**src/rtl/mem_load_pkg.sv**
```systemverilog
// Shared types and default sizing for the memory-load sequencer.
package mem_load_pkg;

    typedef enum logic [1:0] {
        IDLE     = 2'd0,
        LOAD     = 2'd1,
        DONE     = 2'd2,
        WAIT_RDY = 2'd3
    } mls_state_e;

    localparam int AW_DEF      = 8;
    localparam int DW_DEF      = 16;
    localparam int TIMEOUT_DEF = 64;

endpackage

```
**src/rtl/mem_load_wdog.sv**
```systemverilog
// Watchdog for the ready handshake: counts enabled cycles and flags the
// TIMEOUT-th consecutive one. Cleared whenever the sequencer is not waiting.
module mem_load_wdog #(
    parameter int TIMEOUT = 64
) (
    input  logic clk,
    input  logic rst,
    input  logic clr_i,
    input  logic en_i,
    output logic expire_o
);

    localparam int CW = $clog2(TIMEOUT + 1);
    localparam logic [CW-1:0] LAST = CW'(TIMEOUT - 1);

    logic [CW-1:0] cnt_q, cnt_d;

    // Expire on the cycle whose count shows TIMEOUT-1 earlier waiting cycles.
    assign expire_o = en_i && (cnt_q == LAST);

    // Next count: clear dominates; hold once expired (the FSM leaves anyway).
    always_comb begin
        cnt_d = cnt_q;
        if (clr_i) begin
            cnt_d = '0;
        end else if (en_i && !expire_o) begin
            cnt_d = cnt_q + CW'(1);
        end
    end

    // Counter register.
    always_ff @(posedge clk or posedge rst) begin
        if (rst) begin
            cnt_q <= '0;
        end else begin
            cnt_q <= cnt_d;
        end
    end

endmodule

```
**src/rtl/mem_load_seq.sv**
```systemverilog
// Load sequencer: streams a counted burst from a valid/ready source into a
// memory write port, pulses done, then waits for the downstream ready.
//
// state    | meaning
// IDLE     | waiting for a start command
// LOAD     | accepting beats, load_mem high
// DONE     | one-cycle done pulse, last write visible
// WAIT_RDY | waiting for downstream ready, watchdog running
module mem_load_seq
    import mem_load_pkg::*;
#(
    parameter int AW      = AW_DEF,
    parameter int DW      = DW_DEF,
    parameter int TIMEOUT = TIMEOUT_DEF
) (
    input  logic          clk,
    input  logic          rst,
    input  logic          start,
    input  logic [AW-1:0] base_addr,
    input  logic [AW-1:0] num_words,
    input  logic          in_valid,
    input  logic [DW-1:0] in_data,
    output logic          in_ready,
    output logic          mem_we,
    output logic [AW-1:0] mem_addr,
    output logic [DW-1:0] mem_wdata,
    output logic          load_mem,
    output logic          done,
    input  logic          ready,
    output logic          busy,
    output logic          timeout_err
);

    mls_state_e    state_q, state_d;
    logic [AW-1:0] addr_q, addr_d;
    logic [AW-1:0] cnt_q, cnt_d;
    logic          we_q, we_d;
    logic [AW-1:0] maddr_q, maddr_d;
    logic [DW-1:0] wdata_q, wdata_d;
    logic          terr_q, terr_d;
    logic          wd_expire;

    mem_load_wdog #(.TIMEOUT(TIMEOUT)) u_wdog (
        .clk      (clk),
        .rst      (rst),
        .clr_i    (state_q != WAIT_RDY),
        .en_i     (state_q == WAIT_RDY),
        .expire_o (wd_expire)
    );

    // Next-state, datapath updates and watchdog handling.
    always_comb begin
        state_d = state_q;
        addr_d  = addr_q;
        cnt_d   = cnt_q;
        we_d    = 1'b0;
        maddr_d = maddr_q;
        wdata_d = wdata_q;
        terr_d  = terr_q;
        case (state_q)
            IDLE: begin
                if (start) begin
                    terr_d = 1'b0;
                    if (num_words == '0) begin
                        state_d = DONE;
                    end else begin
                        addr_d  = base_addr;
                        cnt_d   = num_words;
                        state_d = LOAD;
                    end
                end
            end
            LOAD: begin
                if (in_valid) begin
                    we_d    = 1'b1;
                    maddr_d = addr_q;
                    wdata_d = in_data;
                    addr_d  = addr_q + AW'(1);
                    cnt_d   = cnt_q - AW'(1);
                    if (cnt_q == AW'(1)) begin
                        state_d = DONE;
                    end
                end
            end
            DONE: begin
                state_d = WAIT_RDY;
            end
            WAIT_RDY: begin
                if (ready) begin
                    state_d = IDLE;
                end else if (wd_expire) begin
                    terr_d  = 1'b1;
                    state_d = IDLE;
                end
            end
            default: begin
                state_d = IDLE;
            end
        endcase
    end

    // State and datapath registers.
    always_ff @(posedge clk or posedge rst) begin
        if (rst) begin
            state_q <= IDLE;
            addr_q  <= '0;
            cnt_q   <= '0;
            we_q    <= 1'b0;
            maddr_q <= '0;
            wdata_q <= '0;
            terr_q  <= 1'b0;
        end else begin
            state_q <= state_d;
            addr_q  <= addr_d;
            cnt_q   <= cnt_d;
            we_q    <= we_d;
            maddr_q <= maddr_d;
            wdata_q <= wdata_d;
            terr_q  <= terr_d;
        end
    end

    assign in_ready    = (state_q == LOAD);
    assign load_mem    = (state_q == LOAD);
    assign done        = (state_q == DONE);
    assign busy        = (state_q != IDLE);
    assign mem_we      = we_q;
    assign mem_addr    = maddr_q;
    assign mem_wdata   = wdata_q;
    assign timeout_err = terr_q;

endmodule

```
**config.mk**
```make
export PLATFORM = ihp-sg13g2
export DESIGN_NAME = mem_load_seq
export DESIGN_NICKNAME = d
export VERILOG_FILES = /design/src/rtl/mem_load_pkg.sv /design/src/rtl/mem_load_wdog.sv /design/src/rtl/mem_load_seq.sv
export SDC_FILE = /design/constraint.sdc
export NUM_CORES = 1
export LEC_CHECK = 0
export BUFFER_PORTS_ARGS = -buffer_cell sg13g2_buf_2
export CAP_MARGIN = 25
export CORE_ASPECT_RATIO = 0.7
export CORE_MARGIN = 20
export CORE_UTILIZATION = 40
export DETAILED_ROUTE_END_ITERATION = 6
export PLACE_DENSITY_LB_ADDON = 0.3
export SKIP_CTS_REPAIR_TIMING = 1
export SYNTH_ARGS = -nofsm -noshare
export SYNTH_HDL_FRONTEND = slang
export SYNTH_SLANG_ARGS = --single-unit
```
**constraint.sdc**
```tcl
create_clock -name clk -period 1.3 [get_ports clk]
set_input_delay 0.13 -clock clk [delete_from_list [all_inputs] [get_ports clk]]
set_output_delay 0.13 -clock clk [all_outputs]
set_load 0.01 [all_outputs]
```
# After elaboration in Yosys (flattened, before gate mapping)

Cells that the tools add are included.
Widths: inputs -> output; s select.

Flip-flop bits (word level): 51
Output and inout bits: 30
Word-level logic and storage cells: 60

Add/sub/neg operators: 3
Equal/unequal tests: 13
Muxes and demuxes: 23
Reductions and logical operators: 13

Operators with widths:

| cell                | count |
|---|---|
| $mux 8              | 6 |
| $pmux 8 s2          | 2 |
| $mux 7              | 2 |
| $mux 2              | 6 |
| $ne 2x2->1 const B  | 6 |
| $reduce_and 4->1    | 3 |
| $add 8x1->8 const B | 1 |
| $eq 8x1->1 const B  | 1 |
| $logic_not 8->1     | 1 |
| $pmux 2 s4          | 1 |
| $reduce_bool 2->1   | 4 |
| $sub 8x1->8 const B | 1 |
| $add 7x1->7 const B | 1 |
| $eq 7x6->1 const B  | 1 |
| $mux 1              | 5 |
| $eq 2x2->1 const B  | 2 |
| $ne 3x3->1 const B  | 1 |
| $eq 2x1->1 const B  | 1 |
| $logic_and 1x1->1   | 2 |
| $logic_not 2->1     | 1 |
| $ne 2x1->1 const B  | 1 |
| $pmux 1 s2          | 1 |
| $reduce_and 2->1    | 1 |
| $logic_not 1->1     | 1 |

# Longest topological paths before layout

Gate-level depths: netlist of the first run.

Depth after elaboration: 6
Gate-level depth with buffers: 10

# Cells and area by module

From an unflattened synthesis of the first run, not the netlist that was laid out.

Cell total of the unflattened synthesis: 271
Area, all modules: 4935.2 um^2

Modules (own cells, without submodules):

| module        | instances | cells each | area an instance (um^2) | seq. area each (um^2) |
|---|---|---|---|---|
| mem_load_seq  | 1         | 233        | 4285.6                  | 2155.5 |
| mem_load_wdog | 1         | 38         | 649.6                   | 342.9 |

# Worst setup path after synthesis of the first run

No wires, ideal clock.

Path kind: flip-flop to flip-flop
Start point: register state_q[1]
End point: register maddr_q[0], in the netlist mem_addr[0]
Arrival: 882 ps
Data required time: 1178 ps
Path slack: 296 ps
Cell stages (with the launch flop): 8
Buffers on the path: 2
Clock period less this slack: 1004 ps
Cell sequence: dfrbpq_1 > nand2b_2 > buf_8 > inv_2 > nand2_2 > inv_2 > buf_2 > mux2_1

Cells in the longest elaborated chain, start to end: 2

RTL lines:

| element                    | RTL line            | RTL |
|---|---|---|
| start, declared            | mem_load_seq.sv:34  | `mls_state_e state_q, state_d;` |
| start signal, assigned     | mem_load_seq.sv:113 | `state_q <= state_d;` |
| $eq 2x1->1                 | mem_load_seq.sv:60  | `case (state_q)` |
| $reduce_and 2->1 (no line) | -                   |  |
| end signal, assigned       | mem_load_seq.sv:117 | `maddr_q <= maddr_d;` |
| end, declared              | mem_load_seq.sv:38  | `logic [AW-1:0] maddr_q, maddr_d;` |

No other way between the ends.
A chain may end at the register's enable or synchronous reset.

# Worst setup path after layout of the first run

Start point: register state_q[1]
End point: register cnt_q[6]

Cells in the longest elaborated chain, start to end: 3
Elaborated cells between the ends (all ways): 8

RTL lines:

| element                                                          | RTL line            | RTL |
|---|---|---|
| $eq 2x1->1 / $logic_not 2->1 (equally long branches)             | mem_load_seq.sv:60  |  |
| $ne 2x2->1 (no line) / $reduce_bool 2->1 (equally long branches) | -                   |  |
| $reduce_and 4->1 (no line)                                       | -                   |  |
| end signal, assigned                                             | mem_load_seq.sv:115 | `cnt_q <= cnt_d;` |
| end, declared                                                    | mem_load_seq.sv:36  | `logic [AW-1:0] cnt_q, cnt_d;` |

Several ways; a longest one is shown, not always the timed one.

==> impl_results.md, run 1 <==
- CTS tree: done
- Primary FF master, synth: dfrbpq_1
- Metal2 WL: 4340 um
- Max-slew violations: 0
- R2R depth: 8
- Hold Path Class: primary input to flop
- Top cell type's share of synthesized area: 55.3%
- Most frequent cells in the layout: buf_2, dfrbpq_1, o21ai_1
- Remaining global-route overflow: 0
- Share of cells above drive strength 1: 26.3%
- FILL cells: 604
- Slowest stage delay, CP: 0.21 ns
- Dominant cell type by area after synthesis: dfrbpq_1
- DRT iter0 DRCs: 126
- Crit path to: cnt_q[6]
- Kind of cell adding the most delay to the critical path: compound AO/OA/AOI/OAI gates
- Pwr/cell area: 1080 mW/mm2
- Initial antenna violation count: 0
- Clk Latency, worst-skew pair: 0.23 ns
- Antenna diode count: 0
- Antenna-violating nets left: 0
- Die Ht: 129 um
- Post-Route WL: 9210 um
- Synth Register Bits: 51
- Largest net degree at the start of global routing: 9
- Max Clk Rate: 0.856 GHz
- # setup viols final: 0
- RePlAce Congestion: 0.542
- Clock buffer depth: 2
- WL Metal3: 4710 um
- Total CTS buffers: 9
- Worst endpoint required time: 1.41 ns
- Die area: 0.0215 mm2
- Worst-path clk slew: 0.05 ns
- Max-fanout violation count: 0
- Slowest CP cell: dfrbpq_1
- Input/output buffers: 66
- Max Cap Viol: 0
- Post-Syn Nets: 285
- DP HPWL: 7420 um
- Min-delay src: in_data[1]
- CTS sink cnt: 51
- DR vias: 2055
- Average cell area after synthesis: 18.2 um2
- CP bufs+invs: 3
- Commonest non-fill, non-tap cell in the layout: buf_2
- Yosys cell types: 32
- Post-DR wirelength/cell: 26.9 um
- Leakage: 354 nW
- Status: completed
- Synthesis warning total: 1
- Synth Instances: 248
- Slew margin rel.: 91.1%
- TNS Setup: 0 ns
- Vias per inst: 6.01
- Metal4 wire len: 158 um
- Clock skew: 0.00481 ns
- Vias in the first global route: 2160
- Gr usage total: 5.86%
- Period utilisation layout: 89.9%
- Startpoint Class: flop
- Nets: 376
- # rows: 22
- CTS Root Buffer Type: buf_4
- DR DRC count: 0
- Die Width: 167 um
- Final min period: 1.17 ns
- Wire length of the first global-routing pass: 14000 um
- Sequential-to-total area share from yosys stat: 55.3%
- WS Path Type: flop to flop
- VDD IR-drop max: 0.0146 V
- Final hold vios: 0
- Area growth syn-to-layout: 18.0%
- Levels on crit path: 8
- Crit end category: flop
- Crit path max fanout: 7
- CP startpoint: state_q[1]
- Initial Util: 42.9%
- FF-to-FF Start: state_q[1]
- Critical R2R Capture: cnt_q[6]
- # IOs: 67
- Final Power: 5.77 mW
- Top post-synthesis cells by area: dfrbpq_1, mux2_1, o21ai_1, nand2_1, a21oi_1
- Worst R2R Setup Slack: 0.13 ns
- Ordered list of cells on the worst path: nand2b_2 > inv_2 > nand2_2 > inv_2 > a21oi_2 > buf_1 > o21ai_1 > o21ai_1
- H-tree depth reported by CTS: 3
- Mapped Area: 0.00452 mm2
- Core area: 0.0105 mm2
- Num tapcells: 0
- RSZ-0062 raised after global routing: no
- Worst EP arrival: 1.28 ns
- Detailed Routing Iterations Pass 1: 4
- Least-Margin Pin Slew: 0.222 ns
[worst min path at each step]
stage	end	cells after the start	slack [ns]
after floorplan	cnt_q[7]	2	0.24
after global placement	mem_addr[1]	2	0.27
after detailed placement	mem_addr[7]	2	0.28
after CTS	mem_wdata[1]	2	0.07
after global routing	mem_wdata[6]	2	0.06
final	mem_wdata[1]	2	0.08
[synthesized netlist by cell type (2+ instances only)]
cell type  count
a22oi_1        7
xnor2_1        3
nand3_1        6
o21ai_1       34
nand2_1       19
a21o_1         2
buf_8          3
nor2b_1        3
a221oi_1       4
nor4_1         2
nand4_1        2
inv_2          2
and4_1         3
a21oi_1       14
buf_2          5
nand2b_1       2
or3_1          2
dfrbpq_1      51
mux2_1        19
nand2_2        3
nor4_2         3
buf_1          4
nor3_1         7
a21oi_2        2
and2_1         6
nor2_1        17
inv_1         18
[cells by family after synthesis]
kind of cell | share of synthesized area, %
multiplexers | 7.63
XOR/XNOR | 0.964
flip-flops | 55.3
AO/OA/AOI/OAI | 13.8
AND/OR/NAND/NOR | 16.3
buffers and inverters | 6.02
[sequential cells by signal (all words and copies together) (netlist names)]
register / flops
timeout_err: 1
mem_we: 1
addr_q: 8
u_wdog.cnt_q: 7
state_q: 2
cnt_q: 8
mem_addr: 8
mem_wdata: 16
[report_power, final]
| group | switching [mW] | internal [mW] |
|---|---|---|
| Clock | 0.344 | 0.267 |
| Sequential | 0.293 | 3.04 |
| Combinational | 1.00 | 0.819 |
[layer usage]
layer   GRT usage [%]  part of all wire [%]  up-vias
Metal3           10.6                    51       36
Metal4              0                   1.7        0
Metal1              -                     -     1087
Metal2           13.1                    47      932
Metal5              0                     0        -
[metrics by stage]
step	util (%)	cells	setup WS (ns)	instance area (um2)	hold slack, ns
after floorplan	-	248	0.0698	4520	0.235
after global placement	48.9	325	0.137	5150	0.272
after detailed placement	48.9	325	0.135	5150	0.278
after CTS	50.4	339	0.126	5310	0.0730
after global routing	50.6	342	0.0185	5330	0.0589
final	50.6	342	0.131	5330	0.0845
[cell type report]
cell class,count,area (um2),area share [%]
flip-flops and latches,51,2500,46.9
multi-input cells,164,1750,32.8
repair buffers,93,815,15.3
clock buffers,9,131,2.45
inverters,20,112,2.11
clock inverters,5,27.2,0.510
[worst reg2reg max path: cells and delay by family (launching register included)]
kind / cells / stage delay (ns)
AOI/OAI and AO/OA: 3 / 0.30
and+or+nand+nor: 2 / 0.23
DFF: 1 / 0.21
buffers and inverters: 3 / 0.30
Note: power is estimated with default switching activity, not from simulation.
==> run 2: changes to the inputs <==
==> constraint.sdc (replaced) <==
create_clock -name clk -period 1 [get_ports clk]
set_input_delay 0.1 -clock clk [delete_from_list [all_inputs] [get_ports clk]]
set_output_delay 0.1 -clock clk [all_outputs]
set_load 0.01 [all_outputs]
==> run 2 against run 1 <==
The run now ends with setup timing unresolved. Sequential share of layout area shrank 4.1 points. Flip-flop and latch count did not move. Setup slack lost 0.22 ns. Total power rose by 39%. Critical endpoint is now cnt_q[7]. Largest power group unchanged. Highest routed layer unchanged.
==> impl_results.md, run 2 (synthesis results as in run 1) <==
- CTS sink cnt: 51
- FILL cells: 594
- Die Ht: 129 um
- Post-DR wirelength/cell: 24.5 um
- # setup viols final: 15
- Num tapcells: 0
- Slew margin rel.: 91.4%
- Most frequent cells in the layout: buf_2, dfrbpq_1, buf_1
- # IOs: 67
- Antenna-violating nets left: 0
- DR DRC count: 0
- DR vias: 2200
- Least-Margin Pin Slew: 0.216 ns
- Commonest non-fill, non-tap cell in the layout: buf_2
- Leakage: 326 nW
- H-tree depth reported by CTS: 3
- TNS Setup: -0.471 ns
- Post-Route WL: 9430 um
- Antenna diode count: 0
- Worst endpoint required time: 1.11 ns
- CP startpoint: state_q[1]
- RSZ-0062 raised after global routing: yes
- WS Path Type: flop to flop
- DRT iter0 DRCs: 83
- Largest net degree at the start of global routing: 9
- Startpoint Class: flop
- Clock buffer depth: 2
- Storage cell area: 0.00250 mm2
- Placed cells: 360
- Wire length of the first global-routing pass: 14200 um
- R2R depth: 7
- Vias in the first global route: 2250
- Failing checks: setup timing
- Post-route setup slack: -0.0902 ns
- Final min period: 1.09 ns
- Nets: 418
- Final Power: 8.00 mW
- Share of cells above drive strength 1: 29.9%
- CTS tree: done
- Die Width: 167 um
- Crit path to: cnt_q[7]
- Crit path max fanout: 4
- Input/output buffers: 66
- Period utilisation layout: 109%
- Clk Latency, worst-skew pair: 0.23 ns
- Core area: 0.0105 mm2
- Initial Util: 42.9%
- DP Area: 0.00547 mm2
- Remaining global-route overflow: 0
- Worst R2R Setup Slack: -0.09 ns
- Min Hold Slack: 0.0608 ns
- Max reg flops: 16
- Initial antenna violation count: 0
- Post-route cell area: 0.00584 mm2
- Clock skew: 0.00293 ns
- FF-to-FF Start: state_q[1]
- Final hold vios: 0
- Detailed Routing Iterations Pass 1: 4
- CTS Root Buffer Type: buf_4
- Critical R2R Capture: cnt_q[7]
- Pwr/cell area: 1370 mW/mm2
- Area growth syn-to-layout: 29.3%
- DP HPWL: 7550 um
- Vias per inst: 5.73
- Gr usage total: 5.94%
- VDD IR-drop max: 0.0307 V
- Worst-path clk slew: 0.05 ns
- Total CTS buffers: 9
- Max Clk Rate: 0.917 GHz
- Hold Path Class: primary input to flop
- Max-fanout violation count: 0
- Multi-input logic area: 0.00177 mm2
- Pre-CTS WS: -0.0800 ns
- Die area: 0.0215 mm2
- RePlAce Congestion: 0.534
- Status: finished with violations
- Fin cells: 384
- Max Cap Viol: 0
- # rows: 22
- Crit end category: flop
- Worst EP arrival: 1.20 ns
- Final Core Density: 55.5%
- Max-slew violations: 0
## run 2: cell types whose count changed in the layout (fill, tap and decap cells not counted), moves of 2 or more
cell | previous run | this run
nor2_2 | 1 | 3
buf_8 | 1 | 5
nor2_1 | 17 | 15
buf_1 | 24 | 50
buf_4 | 9 | 12
buf_2 | 68 | 75
buf_16 | 0 | 2
inv_1 | 23 | 21
## run 2: metal layers
metal | vias up | wire length, um | global-route usage (%)
Metal2 | 992 | 4540 | 13.6
Metal5 | - | 0 | 0
Metal4 | 0 | 212 | 0
Metal1 | 1172 | - | -
Metal3 | 36 | 4680 | 10.6
## run 2: power breakdown
group | switching (mW) | total [mW] | internal, mW
Clock | 0.432 | 0.779 | 0.347
Combinational | 1.49 | 2.94 | 1.46
Sequential | 0.316 | 4.27 | 3.96
## run 2: how the worst min path moves through the flow
stage,startpoint,end,slack (ns),depth (start not counted)
floorplan,num_words[7],cnt_q[7],0.21,2
detailed placement,mem_addr[2],mem_addr[2],0.28,2
global route,in_data[1],mem_wdata[1],0.03,2
global placement,mem_addr[1],mem_addr[1],0.27,2
finish,in_data[2],mem_wdata[2],0.06,2
CTS,in_data[2],mem_wdata[2],0.04,2
## run 2: area by class of cell
cell class	instances	share of cell area (%)
clock buffer	9	2.24
clock inverter	5	0.466
inverter	20	2.05
multi-input combinational	164	30.3
sequential	51	42.8
timing repair buffer	135	22.2
## run 2: critical path: stages (launching register included)
cell      delay [ns]
dfrbpq_2        0.20
nand2b_2        0.13
buf_2           0.10
buf_8           0.07
nor4_2          0.13
a22oi_1         0.13
mux2_1          0.16
o21ai_1         0.04
==> run 3: changes to the inputs <==
--- a/config.mk
+++ b/config.mk
@@ -12,6 +12,7 @@
 export CORE_UTILIZATION = 40
 export DETAILED_ROUTE_END_ITERATION = 6
 export PLACE_DENSITY_LB_ADDON = 0.3
+export RECOVER_POWER = 100
 export SKIP_CTS_REPAIR_TIMING = 1
 export SYNTH_ARGS = -nofsm -noshare
 export SYNTH_HDL_FRONTEND = slang
==> run 3 against run 2 <==
First-iteration DRC count up 4.8%. Sequential share of layout area up 0.51 points. Count of clock-buffer cells in the layout unchanged. Final cell count unchanged. Via count about the same. Critical path depth unchanged. Highest routed layer unchanged. Final area down 1.2%. The flow still finishes with violations (setup timing). Clock skew up 0.00054 ns. Setup slack worse by 0.0060 ns. Combinational power down 3%. Global-route usage unchanged. Die area unchanged.
==> impl_results.md, run 3 (synthesis results as in run 1) <==
- Total CTS buffers: 9
- Crit path max fanout: 4
- Final hold vios: 0
- Max-fanout violation count: 0
- Clock buffer depth: 2
- Antenna-violating nets left: 0
- Final min period: 1.10 ns
- Core area: 0.0105 mm2
- Vias per inst: 5.73
- Failing checks: setup timing
- CTS Root Buffer Type: buf_4
- VDD IR-drop max: 0.0375 V
- Share of cells above drive strength 1: 22.1%
- DR vias: 2202
- Vias in the first global route: 2250
- Max Clk Rate: 0.912 GHz
- DP HPWL: 7550 um
- Largest net degree at the start of global routing: 9
- H-tree depth reported by CTS: 3
- RePlAce Congestion: 0.534
- Period utilisation layout: 110%
- Commonest non-fill, non-tap cell in the layout: buf_1
- CTS tree: done
- Die Ht: 129 um
- Detailed Routing Iterations Pass 1: 4
- Pwr/cell area: 1370 mW/mm2
- Clock skew: 0.00347 ns
- WS Path Type: flop to flop
- Max Cap Viol: 0
- Worst EP arrival: 1.21 ns
- Slew margin rel.: 90.5%
- Max-slew violations: 0
- Worst-path clk slew: 0.05 ns
- Gr usage total: 5.94%
- Most Crowded Layer GR: Metal2
- Post-DR wirelength/cell: 24.4 um
- Global-route Metal2 utilization: 13.6%
- Die area: 0.0215 mm2
- Area growth syn-to-layout: 27.8%
- Leakage: 326 nW
- Placed cells: 360
- DRT iter0 DRCs: 87
- Status: finished with violations
- Crit end category: flop
- DR DRC count: 0
- Post-route setup slack: -0.0962 ns
- Nets: 418
- Initial antenna violation count: 0
- Fin cells: 384
- Least-Margin Pin Slew: 0.238 ns
- RSZ-0062 raised after global routing: yes
- Worst endpoint required time: 1.11 ns
- # IOs: 67
- Hold Path Class: primary input to flop
- Post-Route WL: 9370 um
- Antenna diode count: 0
- Max reg flops: 16
- Most frequent cells in the layout: buf_1, dfrbpq_1, buf_2
- Die Width: 167 um
- Metal4 usage: 0%
- CTS sink cnt: 51
- # setup viols final: 15
- Wire length of the first global-routing pass: 14200 um
- Initial Util: 42.9%
- TNS Setup: -0.463 ns
- Clk Latency, worst-skew pair: 0.23 ns
- Startpoint Class: flop
- Remaining global-route overflow: 0
- Input/output buffers: 66
- # rows: 22
- Num tapcells: 0
- GR Util Metal3: 10.6%
run 3: cell types whose count changed in the layout (fill, tap and decap cells not counted):
cell   delta
buf_8     -1
inv_1     +1
buf_1    +29
inv_2     -1
buf_2    -28
run 3: final cells by class:
cell class	count	area (um2)
clock buffer	9	131
fill	609	4760
clock inverter	5	27.2
multi-input combinational	164	1770
sequential	51	2500
inverter	20	118
timing repair buffer	135	1230
run 3: worst max-delay path, cell delays in order (launching register included):
cell      delay (ns)
dfrbpq_2        0.20
nand2b_2        0.13
buf_2           0.10
buf_8           0.07
nor4_2          0.13
a22oi_1         0.13
mux2_1          0.16
o21ai_1         0.04
run 3: power breakdown:
part | switching (mW) | internal (mW)
registers | 0.308 | 3.96
clock network | 0.435 | 0.347
logic | 1.48 | 1.36
total | 2.23 | 5.66
run 3: per-stage QoR:
stage	setup slack, ns	hold slack, ns	power [mW]	area, um2	utilization [%]
after floorplan	0.0245	0.205	5.88	4520	-
after global placement	-0.0497	0.272	6.92	5470	51.9
after detailed placement	-0.0800	0.276	6.99	5470	51.9
after CTS	-0.0918	0.0416	7.79	5620	53.4
after global routing	-0.108	0.0311	8.34	5780	54.8
final	-0.0962	0.0606	7.89	5780	54.8
run 3: layer usage:
layer | up-vias | routed length [um]
Metal1 | 1171 | -
Metal2 | 992 | 4540
Metal3 | 39 | 4640
Metal4 | 0 | 197
Metal5 | - | 0
run 3: path summary, 6_finish.rpt:
check,start,to,slack [ns],cells after the start
min in group asynchronous,rst,u_wdog.cnt_q[3],0.19,2
max reg2reg,state_q[1],cnt_q[7],-0.1,7
max in group asynchronous,rst,addr_q[5],0.30,4
min reg2reg,mem_addr[2],mem_addr[2],0.28,2
min,in_data[2],mem_wdata[2],0.06,2
max,state_q[1],cnt_q[7],-0.1,7
